File: config.mk
export PLATFORM = asap7
export DESIGN_NAME = mas_adder_share_arbiter
export DESIGN_NICKNAME = d
export VERILOG_FILES = /design/src/rtl/mas_arith_pkg.sv /design/src/rtl/mas_ripple_carry_adder_16b.sv /design/src/rtl/mas_rr_arbiter.sv /design/src/rtl/mas_adder_share_arbiter.sv
export SDC_FILE = /design/constraint.sdc
export NUM_CORES = 1
export LEC_CHECK = 0
export BUFFER_PORTS_ARGS = -buffer_cell BUFx4_ASAP7_75t_R
export CELL_PAD_IN_SITES_DETAIL_PLACEMENT = 0
export CELL_PAD_IN_SITES_GLOBAL_PLACEMENT = 1
export CORE_ASPECT_RATIO = 1.2
export CORE_MARGIN = 1
export CORE_UTILIZATION = 39
export CORNER = BC
export DETAILED_ROUTE_END_ITERATION = 12
export GPL_TIMING_DRIVEN = 0
export PLACE_DENSITY = 0.88
export SLEW_MARGIN = 20
export SYNTH_ARGS = -nofsm -noshare
export SYNTH_HDL_FRONTEND = slang
export SYNTH_SLANG_ARGS = --single-unit
export TNS_END_PERCENT = 50
File: constraint.sdc
# times in ps, capacitances in fF
create_clock -name clk -period 1447 [get_ports clk]
set_input_delay 144.7 -clock clk [delete_from_list [all_inputs] [get_ports clk]]
set_output_delay 144.7 -clock clk [all_outputs]
set_load 1 [all_outputs]
File: src/rtl/mas_arith_pkg.sv
// rtl/mas_arith_pkg.sv - shared arithmetic word and sum types for the MAS adder slice
package mas_arith_pkg;

  localparam int MAS_ADD_W = 16;

  typedef logic [MAS_ADD_W-1:0] mas_word_t;

  typedef struct packed {
    mas_word_t res;
    logic      cout;
  } mas_sum_t;

endpackage

File: src/rtl/mas_ripple_carry_adder_16b.sv
// rtl/mas_ripple_carry_adder_16b.sv - 16-bit ripple-carry adder, {cout,sum} = a + b + cin
module mas_ripple_carry_adder_16b
  import mas_arith_pkg::*;
(
  input  logic [MAS_ADD_W-1:0] a_i,
  input  logic [MAS_ADD_W-1:0] b_i,
  input  logic                 cin_i,
  output logic [MAS_ADD_W-1:0] sum_o,
  output logic                 cout_o
);

  logic [MAS_ADD_W:0] carry;

  assign carry[0] = cin_i;

  for (genvar i = 0; i < MAS_ADD_W; i++) begin : g_fa
    assign sum_o[i]     = a_i[i] ^ b_i[i] ^ carry[i];
    assign carry[i + 1] = (a_i[i] & b_i[i]) | (carry[i] & (a_i[i] ^ b_i[i]));
  end

  assign cout_o = carry[MAS_ADD_W];

endmodule

File: src/rtl/mas_rr_arbiter.sv
// rtl/mas_rr_arbiter.sv - combinational round-robin pick: first set req at or above ptr, wrapping
module mas_rr_arbiter #(
  parameter  int N   = 4,
  localparam int IDW = $clog2(N)
) (
  input  logic [N-1:0]   req,
  input  logic [IDW-1:0] ptr,
  input  logic           en,
  output logic [N-1:0]   gnt,
  output logic [IDW-1:0] gnt_idx
);

  logic           found;
  logic [IDW:0]   pos;
  logic [IDW-1:0] cand;

  // gnt_idx falls back to 0 when nothing is requested so the operand mux has a defined select
  always_comb begin
    found   = 1'b0;
    gnt_idx = '0;
    pos     = '0;
    cand    = '0;
    for (int off = 0; off < N; off++) begin
      pos = {1'b0, ptr} + (IDW + 1)'(off);
      if (pos >= (IDW + 1)'(N)) begin
        pos = pos - (IDW + 1)'(N);
      end
      cand = pos[IDW-1:0];
      if (!found && req[cand]) begin
        found   = 1'b1;
        gnt_idx = cand;
      end
    end
  end

  assign gnt = (found && en) ? (N'(1) << gnt_idx) : '0;

endmodule

File: src/rtl/mas_adder_share_arbiter.sv
// rtl/mas_adder_share_arbiter.sv - round-robin sharing of one 16-bit adder with a registered response
module mas_adder_share_arbiter
  import mas_arith_pkg::*;
#(
  parameter  int NUM_REQ = 4,
  localparam int ID_W    = $clog2(NUM_REQ)
) (
  input  logic                    clk,
  input  logic                    rst_n,
  input  logic [NUM_REQ-1:0]      req_valid,
  output logic [NUM_REQ-1:0]      req_ready,
  input  logic [NUM_REQ*16-1:0]   req_in1,
  input  logic [NUM_REQ*16-1:0]   req_in2,
  input  logic [NUM_REQ-1:0]      req_cin,
  output logic                    rsp_valid,
  input  logic                    rsp_ready,
  output logic [ID_W-1:0]         rsp_id,
  output logic [MAS_ADD_W-1:0]    rsp_res,
  output logic                    rsp_cout,
  output logic [15:0]             op_count
);

  logic                 rsp_valid_q, rsp_valid_d;
  mas_sum_t             sum_q, sum_d;
  logic [ID_W-1:0]      id_q, id_d;
  logic [ID_W-1:0]      rr_ptr_q, rr_ptr_d;
  logic [15:0]          cnt_q, cnt_d;

  logic                 can_accept;
  logic                 accept;
  logic [NUM_REQ-1:0]   gnt;
  logic [ID_W-1:0]      gnt_idx;
  mas_word_t            op_a, op_b;
  logic                 op_cin;
  mas_word_t            add_sum;
  logic                 add_cout;

  // Gating with rst_n keeps req_ready low for the whole time reset is asserted
  assign can_accept = !rsp_valid_q || rsp_ready;

  mas_rr_arbiter #(.N(NUM_REQ)) u_arb (
    .req     (req_valid),
    .ptr     (rr_ptr_q),
    .en      (can_accept && rst_n),
    .gnt     (gnt),
    .gnt_idx (gnt_idx)
  );

  assign accept = |(req_valid & gnt);

  always_comb begin
    op_a   = req_in1[15:0];
    op_b   = req_in2[15:0];
    op_cin = req_cin[0];
    for (int i = 0; i < NUM_REQ; i++) begin
      if (gnt_idx == ID_W'(i)) begin
        op_a   = req_in1[16*i +: 16];
        op_b   = req_in2[16*i +: 16];
        op_cin = req_cin[i];
      end
    end
  end

  mas_ripple_carry_adder_16b u_add (
    .a_i    (op_a),
    .b_i    (op_b),
    .cin_i  (op_cin),
    .sum_o  (add_sum),
    .cout_o (add_cout)
  );

  always_comb begin
    rsp_valid_d = rsp_valid_q;
    sum_d       = sum_q;
    id_d        = id_q;
    rr_ptr_d    = rr_ptr_q;
    cnt_d       = cnt_q;

    if (rsp_valid_q && rsp_ready && (cnt_q != 16'hFFFF)) begin
      cnt_d = cnt_q + 16'd1;
    end

    if (accept) begin
      rsp_valid_d = 1'b1;
      sum_d.res   = add_sum;
      sum_d.cout  = add_cout;
      id_d        = gnt_idx;
      rr_ptr_d    = (gnt_idx == ID_W'(NUM_REQ - 1)) ? '0 : gnt_idx + ID_W'(1);
    end else if (rsp_ready) begin
      rsp_valid_d = 1'b0;
    end
  end

  always_ff @(posedge clk or negedge rst_n) begin
    if (!rst_n) begin
      rsp_valid_q <= 1'b0;
      sum_q       <= '0;
      id_q        <= '0;
      rr_ptr_q    <= '0;
      cnt_q       <= '0;
    end else begin
      rsp_valid_q <= rsp_valid_d;
      sum_q       <= sum_d;
      id_q        <= id_d;
      rr_ptr_q    <= rr_ptr_d;
      cnt_q       <= cnt_d;
    end
  end

  assign req_ready = gnt;
  assign rsp_valid = rsp_valid_q;
  assign rsp_id    = id_q;
  assign rsp_res   = sum_q.res;
  assign rsp_cout  = sum_q.cout;
  assign op_count  = cnt_q;

endmodule

Word-level counts from Yosys, hierarchy flattened
Index checks and enable logic that the tools add are counted.
W data, S select, Z words.
{"block": "totals", "ff_bits": 38, "latchBits": 0, "ram_bits": 0, "mem_bits_ro": 0, "output_inout_bits": 40, "elab_cells": 156, "memories": 0}
{"block": "classes", "add_sub_neg": 9, "n_mul": 0, "n_div": 0, "n_lt_le_gt_ge": 8, "eq_ne": 4, "n_shift": 1, "muxes": 33, "n_bitwise": 81, "reduce_logical": 14}
{"op": "$mux W16", "n": 6}
{"op": "$and A1 B1 Y1", "n": 32}
{"op": "$xor A1 B1 Y1", "n": 32}
{"op": "$mux W2", "n": 9}
{"op": "$add A16 B1 Y16 const B", "n": 1}
{"op": "$ne A16 B16 Y1 const B", "n": 1}
{"op": "$or A1 B1 Y1", "n": 16}
{"op": "$mux W1", "n": 13}
{"op": "$lt A2 B3 Y1 const B", "n": 4}
{"op": "$ge A3 B3 Y1 const B", "n": 3}
{"op": "$bmux W1 S2", "n": 4}
{"op": "$sub A2 B1 Y2 const B", "n": 4}
{"op": "$logic_and A1 B1 Y1", "n": 7}
{"op": "$add A2 B2 Y3 const B", "n": 2}
{"op": "$and A4 B4 Y4", "n": 1}
{"op": "$eq A2 B2 Y1 const B", "n": 2}
{"op": "$logic_not A1 Y1", "n": 4}
{"op": "$mux W4", "n": 1}
{"op": "$reduce_or A4 Y1", "n": 1}
{"op": "$shl A1 B2 Y4 const A", "n": 1}
{"op": "$add A2 B1 Y3 const B", "n": 1}
{"op": "$ge A2 B3 Y1 const B", "n": 1}
{"op": "$add A2 B1 Y2 const B", "n": 1}
{"op": "$eq A2 B1 Y1 const B", "n": 1}
{"op": "other kinds (2)", "n": 2}

Logic depth before layout (Yosys ltp)
Gate-level depths: netlist of the first run.
{"block": "depth", "ltp_word": 51, "depth_mapped": 38}

Cells and area by module
From an unflattened synthesis of the first run, not the netlist that was laid out.
{"block": "hier_totals", "hier_cells": 501, "hier_area_um2": 54.529}
{"module": "mas_adder_share_arbiter", "n_inst": 1, "cells_each": 430, "area_each_um2": 46.714, "seq_area_each_um2": 14.405}
{"module": "mas_ripple_carry_adder_16b", "n_inst": 1, "cells_each": 48, "area_each_um2": 5.599, "seq_area_each_um2": 0.000}
{"module": "mas_rr_arbiter", "n_inst": 1, "cells_each": 23, "area_each_um2": 2.216, "seq_area_each_um2": 0.000}

Worst setup path before layout of the first run
OpenSTA, ideal clock, no wires.
{"block": "synth_path", "kind": "input port to flip-flop", "startpoint": "input req_valid[2]", "endpoint": "register sum_q (netlist bit rsp_res[15])", "arrival_time_ps": 747.8, "required_time_ps": 1441.5, "path_slack_ps": 693.7, "cell_stages": 38, "path_buffers": 2, "cell_sequence": "NAND2x1 -> OA211x2 -> OA22x2 -> BUFx2 -> BUFx2 -> OR3x1 -> AND4x1 -> FAx1 -> FAx1 -> INVx1 -> FAx1 -> INVx1 -> FAx1 -> INVx1 -> FAx1 -> INVx1 -> FAx1 -> INVx1 -> (+2 left out) -> FAx1 -> INVx1 -> FAx1 -> INVx1 -> FAx1 -> INVx1 -> FAx1 -> INVx1 -> FAx1 -> INVx1 -> FAx1 -> INVx1 -> FAx1 -> INVx1 -> FAx1 -> FAx1 -> AND2x2 -> AO21x1"}
{"block": "synth_via", "elab_chain_cells": 48}
{"item": "start, declared", "line_no": "mas_adder_share_arbiter.sv:10", "rtl": "input logic [NUM_REQ-1:0] req_valid,"}
{"item": "$bmux W1 S2", "line_no": "mas_rr_arbiter.sv:29", "rtl": "if (!found && req[cand]) begin"}
{"item": "$mux W1 (not written as such)", "line_no": "mas_rr_arbiter.sv:29"}
{"item": "$mux W1", "line_no": "mas_rr_arbiter.sv:29"}
{"item": "$logic_not A1 Y1", "line_no": "mas_rr_arbiter.sv:29"}
{"item": "$logic_and A1 B1 Y1", "line_no": "mas_rr_arbiter.sv:29"}
{"item": "$mux W1", "line_no": "mas_rr_arbiter.sv:29"}
{"item": "$logic_not A1 Y1", "line_no": "mas_rr_arbiter.sv:29"}
{"item": "$logic_and A1 B1 Y1", "line_no": "mas_rr_arbiter.sv:29"}
{"item": "(+33 left out)"}
{"item": "$and A1 B1 Y1", "line_no": "mas_ripple_carry_adder_16b.sv:18", "rtl": "assign carry[i + 1] = (a_i[i] & b_i[i]) | (carry[i] & (a_i[i] ^ b_i[i]));"}
{"item": "$or A1 B1 Y1", "line_no": "mas_ripple_carry_adder_16b.sv:18"}
{"item": "$and A1 B1 Y1", "line_no": "mas_ripple_carry_adder_16b.sv:18"}
{"item": "$or A1 B1 Y1", "line_no": "mas_ripple_carry_adder_16b.sv:18"}
{"item": "$and A1 B1 Y1", "line_no": "mas_ripple_carry_adder_16b.sv:18"}
{"item": "$or A1 B1 Y1", "line_no": "mas_ripple_carry_adder_16b.sv:18"}
{"item": "$xor A1 B1 Y1 *", "line_no": "mas_ripple_carry_adder_16b.sv:17", "rtl": "assign sum_o[i] = a_i[i] ^ b_i[i] ^ carry[i];"}
{"item": "via add_sum[15]", "line_no": "mas_adder_share_arbiter.sv:35", "rtl": "mas_word_t add_sum;"}
{"item": "end signal, assigned", "line_no": "mas_adder_share_arbiter.sv:103", "rtl": "sum_q <= sum_d;"}
{"item": "end, declared", "line_no": "mas_adder_share_arbiter.sv:24", "rtl": "mas_sum_t sum_q, sum_d;"}
The timed path passes the listed nets; every way through them passes the cells marked *. The select of a mux whose other input is x is not followed.
A chain may end at the register's enable or synchronous reset.

Worst setup path in the final report of the first run
Ends and elaborated chain as after synthesis.

==> impl_metrics.yaml, run 1 <==
status:
  status: "complete, no violations"
placed_design:
  placed_area_sq_um: 71.9
  portBuffers: 178
  place_congestion: 0.559
  place_ws_ps: 615
  hpwl_microns: 1240
timing:
  slew_headroom_pct: 78.8
  worst_pin_slew_ps: 67.9
  finalSetupViolCount: 0
  final_hold_viol_count: 0
  rsz0062_at_grt: "false"
  fmax_ghz: 1.28
  period_needed_ps: 782
  fin_tns_setup_ps: 0
  finalMaxSlewViolations: 0
  worst_clock_skew_ps: 2.58
  fin_crit_sh_pct: 54.0
  setup_slack_ps: 665
yosys:
  yosysSeqAreaShare_pct: 29.1
  ys_types: 26
  synthArstFlopShare_pct: 100
  synth_top_flop_cell: "DFFASRHQNx1"
  synth-seq-cells: 38
  synth_cells: 433
  yosys_warnings: 1
  synth_area_sq_um: 49.5
  avgSynthCellArea_sq_um: 0.114
clocking:
  cts_tree: "done"
  clk_pin_slew_ps: 17
  clk_latency_ps: 42
  clk_path_buf_depth: 2
  ctsHoldBuffers: 0
  cts_setup_buffers: 0
  post_cts_resized: 0
  cts_root_buffer: "BUFx4"
  htree_num_levels: 2
  cts_made_buffers: 5
  cts_sinks: 38
setup_path:
  critPathRequiredTime_ps: 1485
  end_kind: "flip-flop"
  critical_path.startpoint_type: "input port"
  path_max_fanout: 10
  cp_common_cell: "FAx1"
  slowest_delay_ps: 34
  worstPathArrival_ps: 820
  crit_type: "input port to flip-flop"
  slowest_stage: "FAx1"
  ff2ff_setup_slack_ps: 721
flow_run:
  cap_violations: 0
routing:
  postRouteAntennaNets: 0
  wl_m4_microns: 212
  vias_per_cell: 6.36
  routed_wl_microns: 1460
  m2_length_microns: 474
  vias: 4741
  dr.pass1.iters: 3
  drtIter0Drc: 88
  post-route-drc-count: 0
  drt-wirelength-per-cell_microns: 1.96
  m3WireLength_microns: 673
global_routing:
  grt-ovfl-total: 0
  grt_use_total_pct: 10.1
  grt_max_degree: 40
  grt_pass1_vias: 4784
  grt_first_pass_wirelength_microns: 2310
floorplanning:
  die_w_microns: 12.3
  die-area_sq_um: 176
  start_util_pct: 39.9
  core_sq_um: 124
  die_y_microns: 14.3
  rows: 45
  io_pins: 179
min_path:
  min_path_type: "flip-flop to flip-flop"
cells_and_area:
  final_cell_area_sq_um: 72.7
  layout_common_cells: "BUFx4, AND3x1, INVx1, DFFASRHQNx1, TIEHIx1"
  fin_util_pct: 58.6
  drive_gt1_share_pct: 40.7
  nNetsFinal: 810
  final_common_cell: "BUFx4"
  syn_to_final_growth_pct: 47.0
  diodes: 0
pwr:
  ir_drop_uv: 1590
  leakagePower_nw: 46.4
  power.density_nw_per_um2: 5010
path summary, 6_finish.rpt:
path / start / endpoint / depth (start not counted)
worst max-delay path: req_valid[2] / rsp_res[15]$_DFFE_PN0P_ / 39
worst min-delay path: op_count[15]$_DFFE_PN0P_ / op_count[15]$_DFFE_PN0P_ / 1
worst max register to register: rr_ptr_q[0]$_DFFE_PN0P_ / rsp_res[15]$_DFFE_PN0P_ / 38
worst min register to register: op_count[15]$_DFFE_PN0P_ / op_count[15]$_DFFE_PN0P_ / 1
max in group asynchronous: rst_n / rsp_res[12]$_DFFE_PN0P_ / 1
min in group asynchronous: rst_n / op_count[12]$_DFFE_PN0P_ / 1
metrics by stage:
stage                     hold slack, ps  total power, mW  cells
after global routing                40.9            0.379    746
after global placement              39.4            0.339    738
final                               39.9            0.365    746
after detailed placement            40.0            0.341    738
after CTS                           40.3            0.366    746
after floorplan                     37.9            0.276    470
registers in the layout (all words and copies together) (netlist names):
signal     cells
rsp_res       16
op_count      16
rr_ptr_q       2
rsp_valid      1
rsp_id         2
rsp_cout       1
logic make-up after synthesis:
kind of cell / share of synthesized area, %
simple gates: 40.0
buf+inv: 11.8
compound gates: 8.87
flops: 29.1
fa+ha+maj: 6.60
xor+xnor: 3.59
other cells: 0.0884
cell usage after synthesis, types with 2 or more instances:
| cell | instances | share of area, % |
|---|---|---|
| OA21x2 | 19 | 3.9 |
| AND2x2 | 10 | 1.8 |
| OA211x2 | 2 | 0.47 |
| OR4x1 | 35 | 7.2 |
| XNOR2x2 | 10 | 3.2 |
| OR3x1 | 26 | 4.6 |
| BUFx2 | 33 | 4.9 |
| OR3x2 | 2 | 0.41 |
| OAI21x1 | 7 | 1.6 |
| FAx1 | 16 | 6.6 |
| DFFASRHQNx1 | 38 | 29 |
| AND4x1 | 5 | 1.0 |
| OR5x1 | 3 | 0.71 |
| OR2x2 | 2 | 0.35 |
| AND3x1 | 116 | 21 |
| INVx1 | 73 | 6.5 |
| AO21x1 | 9 | 1.6 |
| NAND2x1 | 19 | 3.4 |
cell type report:
type | count | area (sq um)
timing repair buffer | 178 | 18.2
multi-input combinational | 286 | 29.2
clock inverter | 2 | 0.146
fill | 715 | 51.3
clock buffer | 6 | 0.685
inverter | 73 | 3.19
tap | 90 | 2.62
tie | 38 | 1.66
buffer | 35 | 2.64
sequential | 38 | 14.4
per-layer routing:
layer | part of all wire, % | track usage, %
M2 | 32 | 20.2
M3 | 46 | 19.2
M4 | 15 | 5.92
M5 | 6.8 | 4.54
M6 | 0 | 0
M7 | 0 | 0
worst max-delay path: cells and delay by family:
kind	cells	cell delay, ps
compound gates	3	55
fa+ha+maj	16	317
buf+inv	16	223
simple gates	4	72
power breakdown:
part | internal (mW) | total [mW] | switching [mW]
logic | 0.138 | 0.272 | 0.134
registers | 0.0584 | 0.0674 | 0.00903
clock network | 0.0121 | 0.0254 | 0.0133
total | 0.208 | 0.365 | 0.157
Power figures use the tool's default switching activity.
==> run 2, diff against run 1 <==
--- a/config.mk
+++ b/config.mk
@@ -10,11 +10,11 @@
 export CELL_PAD_IN_SITES_GLOBAL_PLACEMENT = 1
 export CORE_ASPECT_RATIO = 1.2
 export CORE_MARGIN = 1
-export CORE_UTILIZATION = 39
+export CORE_UTILIZATION = 32
 export CORNER = BC
 export DETAILED_ROUTE_END_ITERATION = 12
 export GPL_TIMING_DRIVEN = 0
-export PLACE_DENSITY = 0.88
+export PLACE_DENSITY = 0.77
 export SLEW_MARGIN = 20
 export SYNTH_ARGS = -nofsm -noshare
 export SYNTH_HDL_FRONTEND = slang
==> constraint.sdc (replaced) <==
# times in ps, capacitances in fF
create_clock -name clk -period 625 [get_ports clk]
set_input_delay 62.5 -clock clk [delete_from_list [all_inputs] [get_ports clk]]
set_output_delay 62.5 -clock clk [all_outputs]
set_load 1 [all_outputs]
==> run 2 against run 1 <==
  * The run now ends with setup timing unresolved
  * Register-to-register slack worse by 790 ps
  * Sequential power up 130%
  * Non-clock buffer count up 7
  * Critical path depth down 2
  * Via count up 3.0%
  * Clock power up 100%
  * Final area up 1.4%
  * Utilization down 10 points
  * Worst hold slack worse by 11 ps
  * Global-route usage down 1.3 points
  * Die area up 18%
  * Largest cell class unchanged
  * Largest power group unchanged
==> impl_metrics.yaml, run 2 (same netlist as run 1, synthesis figures left out) <==
placed_design:
  hpwl_microns: 1280
  portBuffers: 178
  place_congestion: 0.581
  dp_cells: 748
clocking:
  cts_tree: "done"
  clk_path_buf_depth: 2
  cts_sinks: 38
  ctsHoldBuffers: 0
  clk_pin_slew_ps: 16
  htree_num_levels: 2
  cts_made_buffers: 5
  clk_latency_ps: 41
  cts_root_buffer: "BUFx4"
timing:
  period_needed_ps: 695
  fin_tns_setup_ps: -202
  slew_headroom_pct: 75.1
  fmax_ghz: 1.44
  fin_crit_sh_pct: 111
  worst_pin_slew_ps: 79.6
  setup_slack_ps: -69.6
  finalSetupViolCount: 4
  rsz0062_at_grt: "true"
  finalMaxSlewViolations: 0
  final_hold_viol_count: 0
  worst_clock_skew_ps: 2.24
pwr:
  leakagePower_nw: 47.1
  combPwrFrac_pct: 75.8
  power.density_nw_per_um2: 11600
  switching_share_pct: 42.4
  clkPwrFrac_pct: 6.0
  ir_drop_uv: 4700
  internal_power_uw: 492
  p_switching_uw: 362
  seqPwrFrac_pct: 18.2
routing:
  postRouteAntennaNets: 0
  m2_length_microns: 544
  dr.pass1.iters: 4
  drtIter0Drc: 97
  post-route-drc-count: 0
  drt-wirelength-per-cell_microns: 2.01
  wl_m4_microns: 199
  m3WireLength_microns: 684
  routed_wl_microns: 1530
  vias: 4883
  vias_per_cell: 6.41
cells_and_area:
  nNetsFinal: 817
  seq_area_sq_um: 14.4
  drive_gt1_share_pct: 41.2
  syn_to_final_growth_pct: 49.1
  fillers: 885
  final_common_cell: "BUFx4"
  diodes: 0
  multi_input_area_sq_um: 29.2
  layout_common_cells: "BUFx4, AND3x1, INVx1, DFFASRHQNx1, TIEHIx1"
  fin_cells: 762
status:
  status: "complete, but fails checks"
  violations: "setup timing"
global_routing:
  grt_first_pass_wirelength_microns: 2370
  grt-ovfl-total: 0
  grt_max_degree: 40
  grt_pass1_vias: 4827
  grt_use_total_pct: 8.85
floorplanning:
  start_util_pct: 32.5
  die_w_microns: 13.4
  die_y_microns: 15.6
  io_pins: 179
  core_sq_um: 152
  die-area_sq_um: 209
  rows: 50
min_path:
  min_path_type: "input port to asynchronous set/reset pin"
setup_path:
  crit_type: "flip-flop to flip-flop"
  path_max_fanout: 10
  critPathRequiredTime_ps: 654
  cp_common_cell: "FAx1"
  critical_path.startpoint_type: "flip-flop"
  end_kind: "flip-flop"
  slowest_delay_ps: 55
  worstPathArrival_ps: 724
  slowest_stage: "DFFASRHQNx1"
flow_run:
  cap_violations: 0
==> run 2: cell count changes in the layout (fill, tap and decap cells not counted) <==
cell    change
BUFx8       -1
BUFx6f      +4
BUFx2       -4
INVx3       -2
BUFx3       +9
==> run 2: layout make-up <==
| class | count | share of cell area (%) |
|---|---|---|
| tie cells | 38 | 2.25 |
| flip-flops and latches | 38 | 19.5 |
| repair buffers | 186 | 25.6 |
| clock buffers | 7 | 0.889 |
| multi-input cells | 286 | 39.6 |
| plain buffers | 34 | 3.91 |
| inverters | 73 | 4.33 |
| well taps | 100 | 3.95 |
==> run 2: routing by layer <==
metal | up-vias | global-route usage (%) | share of wire [%]
M2 | 2561 | 18.4 | 36
M4 | 90 | 5.09 | 13
M5 | 0 | 3.48 | 6.5
M7 | - | 0 | 0
M3 | 378 | 16.7 | 45
M6 | 0 | 0 | 0
M1 | 1854 | - | -
==> run 2: repair_timing <==
action | 4_1_cts | 5_1_grt
gates resized for setup | 7 | 0
pin swaps | 9 | 9
setup endpoints to repair | 5 | 5
cloned | 0 | 1
setup buffers | 6 | 1
==> run 2: final timing paths <==
| kind | from | end | slack (ps) | depth (start not counted) |
|---|---|---|---|---|
| max reg2reg | rr_ptr_q[0]$_DFFE_PN0P_ | rsp_res[15]$_DFFE_PN0P_ | -70 | 37 |
| max in group asynchronous | rst_n | rsp_res[10]$_DFFE_PN0P_ | 573 | 1 |
| min reg2reg | op_count[15]$_DFFE_PN0P_ | op_count[15]$_DFFE_PN0P_ | 39 | 1 |
| max | rr_ptr_q[0]$_DFFE_PN0P_ | rsp_res[15]$_DFFE_PN0P_ | -70 | 37 |
| min in group clk | op_count[15]$_DFFE_PN0P_ | op_count[15]$_DFFE_PN0P_ | 39 | 1 |
| min | rst_n | op_count[13]$_DFFE_PN0P_ | 29 | 1 |
==> run 2: through the flow <==
stage,setup slack (ps),utilization (%),instance area [sq um],power (mW),hold WS [ps]
after detailed placement,-111,47.5,72.3,0.791,39.1
after global routing,-100,48.4,73.8,0.889,30.3
final,-69.6,48.4,73.8,0.854,29.1
after floorplan,-34.9,-,51.2,0.641,37.9
after global placement,-108,47.5,72.3,0.789,39.1
after CTS,-77.1,48.3,73.6,0.856,32.2
==> run 2: power by group through the flow <==
| stage | combinational, mW | clock, mW | sequential [mW] |
|---|---|---|---|
| after detailed placement | 0.633 | 0 | 0.159 |
| after global routing | 0.676 | 0.0555 | 0.157 |
| after CTS | 0.648 | 0.0523 | 0.156 |
| after global placement | 0.631 | 0 | 0.158 |
| after floorplan | 0.485 | 0 | 0.156 |
| final | 0.647 | 0.0514 | 0.155 |
==> run 2: worst max-delay path: cells and delay by family (launching register included) <==
kind	cells	cell delay, ps
buffers and inverters	14	180
AOI/OAI and AO/OA	3	59
and+or+nand+nor	4	67
adders and majority gates	16	314
DFF	1	55
==> run 3, diff against run 2 <==
--- a/config.mk
+++ b/config.mk
@@ -5,14 +5,14 @@
 export SDC_FILE = /design/constraint.sdc
 export NUM_CORES = 1
 export LEC_CHECK = 0
-export BUFFER_PORTS_ARGS = -buffer_cell BUFx4_ASAP7_75t_R
 export CELL_PAD_IN_SITES_DETAIL_PLACEMENT = 0
 export CELL_PAD_IN_SITES_GLOBAL_PLACEMENT = 1
 export CORE_ASPECT_RATIO = 1.2
 export CORE_MARGIN = 1
-export CORE_UTILIZATION = 32
+export CORE_UTILIZATION = 42
 export CORNER = BC
 export DETAILED_ROUTE_END_ITERATION = 12
+export DONT_BUFFER_PORTS = 1
 export GPL_TIMING_DRIVEN = 0
 export PLACE_DENSITY = 0.77
 export SLEW_MARGIN = 20
==> run 3 against run 2 <==
  * The run still ends with setup timing unresolved
  * Sequential share of layout area grew 6.4 points
  * Final area decreased by 25%
  * Non-clock buffer count is 176 lower
  * Routed wire length shrank 11%
  * Die area down 21%
  * First-iteration DRC count fell by 3.1%
  * Register-to-register slack better by 4 ps
  * Worst setup slack gained 4.0 ps
  * Clock skew shrank 0.10 ps
  * Sequential power about the same
  * Critical path type unchanged
==> impl_metrics.yaml, run 3 (same netlist as run 1, synthesis figures left out) <==
timing:
  fin_tns_setup_ps: -180
  fmax_ghz: 1.45
  final_hold_viol_count: 0
  finalSetupViolCount: 4
  rsz0062_at_grt: "true"
  slew_headroom_pct: 73.7
  worst_pin_slew_ps: 84.2
  finalMaxSlewViolations: 0
  period_needed_ps: 691
  setup_slack_ps: -65.6
  worst_clock_skew_ps: 2.14
  fin_crit_sh_pct: 110
floorplanning:
  io_pins: 179
  rows: 43
  core_sq_um: 115
  die_y_microns: 13.9
  start_util_pct: 43.1
  die_w_microns: 11.9
  die-area_sq_um: 165
cells_and_area:
  diodes: 0
  final_cell_area_sq_um: 55.6
  layout_common_cells: "AND3x1, INVx1, DFFASRHQNx1, TIEHIx1, OR4x1"
  fin_util_pct: 48.4
  fillers: 658
  syn_to_final_growth_pct: 12.3
  final_common_cell: "AND3x1"
  nNetsFinal: 641
  drive_gt1_share_pct: 20.0
global_routing:
  grt_use_total_pct: 9.78
  grt-ovfl-total: 0
  grt_max_degree: 40
  grt_pass1_vias: 4020
  grt_first_pass_wirelength_microns: 2050
clocking:
  cts_root_buffer: "BUFx4"
  cts_sinks: 38
  htree_num_levels: 2
  clk_path_buf_depth: 2
  cts_made_buffers: 5
  cts_tree: "done"
  clk_latency_ps: 42
  clk_pin_slew_ps: 18
setup_path:
  path_max_fanout: 10
  r2r_cells: 37
  cp_common_cell: "FAx1"
  slowest_delay_ps: 56
  end_kind: "flip-flop"
  slowest_stage: "DFFASRHQNx1"
  crit_type: "flip-flop to flip-flop"
  worstPathArrival_ps: 720
  critical_path.startpoint_type: "flip-flop"
  critPathRequiredTime_ps: 654
status:
  violations: "setup timing"
  status: "complete, but fails checks"
placed_design:
  place_ws_ps: -84.2
  placed_area_sq_um: 53.7
  portBuffers: 0
  place_congestion: 0.562
  hpwl_microns: 1070
flow_run:
  cap_violations: 0
routing:
  drtIter0Drc: 94
  wl_m4_microns: 196
  dr.pass1.iters: 4
  postRouteAntennaNets: 0
  vias: 4141
  m3WireLength_microns: 602
  vias_per_cell: 7.24
  routed_wl_microns: 1360
  drt-wirelength-per-cell_microns: 2.38
  post-route-drc-count: 0
  m2_length_microns: 446
pwr:
  finalPower_uw: 777
  power.density_nw_per_um2: 14000
  leakagePower_nw: 33.2
  ir_drop_uv: 4180
min_path:
  min_path_type: "input port to asynchronous set/reset pin"
[run 3: cell count changes in the layout (fill, tap and decap cells not counted)]
cell / previous run / this run
BUFx12: 0 / 2
BUFx3: 10 / 11
BUFx4: 183 / 5
BUFx4f: 0 / 1
BUFx6f: 5 / 3
[run 3: stage by stage]
stage | std cells | hold slack [ps]
after floorplan | 470 | 37.9
after global placement | 556 | 38.9
after detailed placement | 556 | 39.5
after CTS | 568 | 0.630
after global routing | 572 | 11.2
final | 572 | 11.8
[run 3: final timing paths]
| kind | slack [ps] | from | to |
|---|---|---|---|
| hold / removal | 12 | rst_n | rsp_res[1]$_DFFE_PN0P_ |
| max in group asynchronous | 577 | rst_n | op_count[0]$_DFFE_PN0P_ |
| setup reg to reg | -66 | rr_ptr_q[0]$_DFFE_PN0P_ | rsp_res[15]$_DFFE_PN0P_ |
| min in group clk | 25 | rsp_ready | rsp_valid$_DFFE_PN0P_ |
| setup / recovery | -66 | rr_ptr_q[0]$_DFFE_PN0P_ | rsp_res[15]$_DFFE_PN0P_ |
| hold reg to reg | 40 | op_count[15]$_DFFE_PN0P_ | op_count[15]$_DFFE_PN0P_ |
[run 3: worst max-delay path, delay by kind of cell, from the launching register on]
kind                     cells  cell delay [ps]
AO/OA/AOI/OAI                3               57
adder cells (fa/ha/maj)     16              305
buffers and inverters       14              185
flip-flops                   1               56
AND/OR/NAND/NOR              4               70
[run 3: timing repair]
item,in CTS,in global routing
setup buffers,6,1
gates resized for setup,5,0
setup endpoints to repair,5,5
hold buffers,0,3
gates cloned,0,0
pin swaps,8,5
endpoints found under the hold margin,0,25
[run 3: power by group]
part           total (mW)  internal [mW]  switching (mW)
registers           0.155          0.135          0.0194
clock network      0.0711         0.0407          0.0305
logic               0.551          0.258           0.293
total               0.777          0.434           0.343
[run 3: layer usage]
metal | part of all wire (%) | vias up | GRT usage, %
M1 | - | 1503 | -
M2 | 33 | 2176 | 20.7
M3 | 44 | 368 | 17.8
M4 | 14 | 94 | 5.40
M5 | 8.5 | 0 | 4.67
M6 | 0 | 0 | 0
M7 | 0 | - | 0
[run 3: cell type report]
class	instances	area [sq um]	share of cell area, %
buffer	34	2.80	5.04
clock buffer	7	0.977	1.76
multi-input combinational	286	29.2	52.5
tap	86	2.51	4.51
sequential	38	14.4	25.9
tie	38	1.66	2.99
inverter	73	3.19	5.75
timing repair buffer	10	0.831	1.50
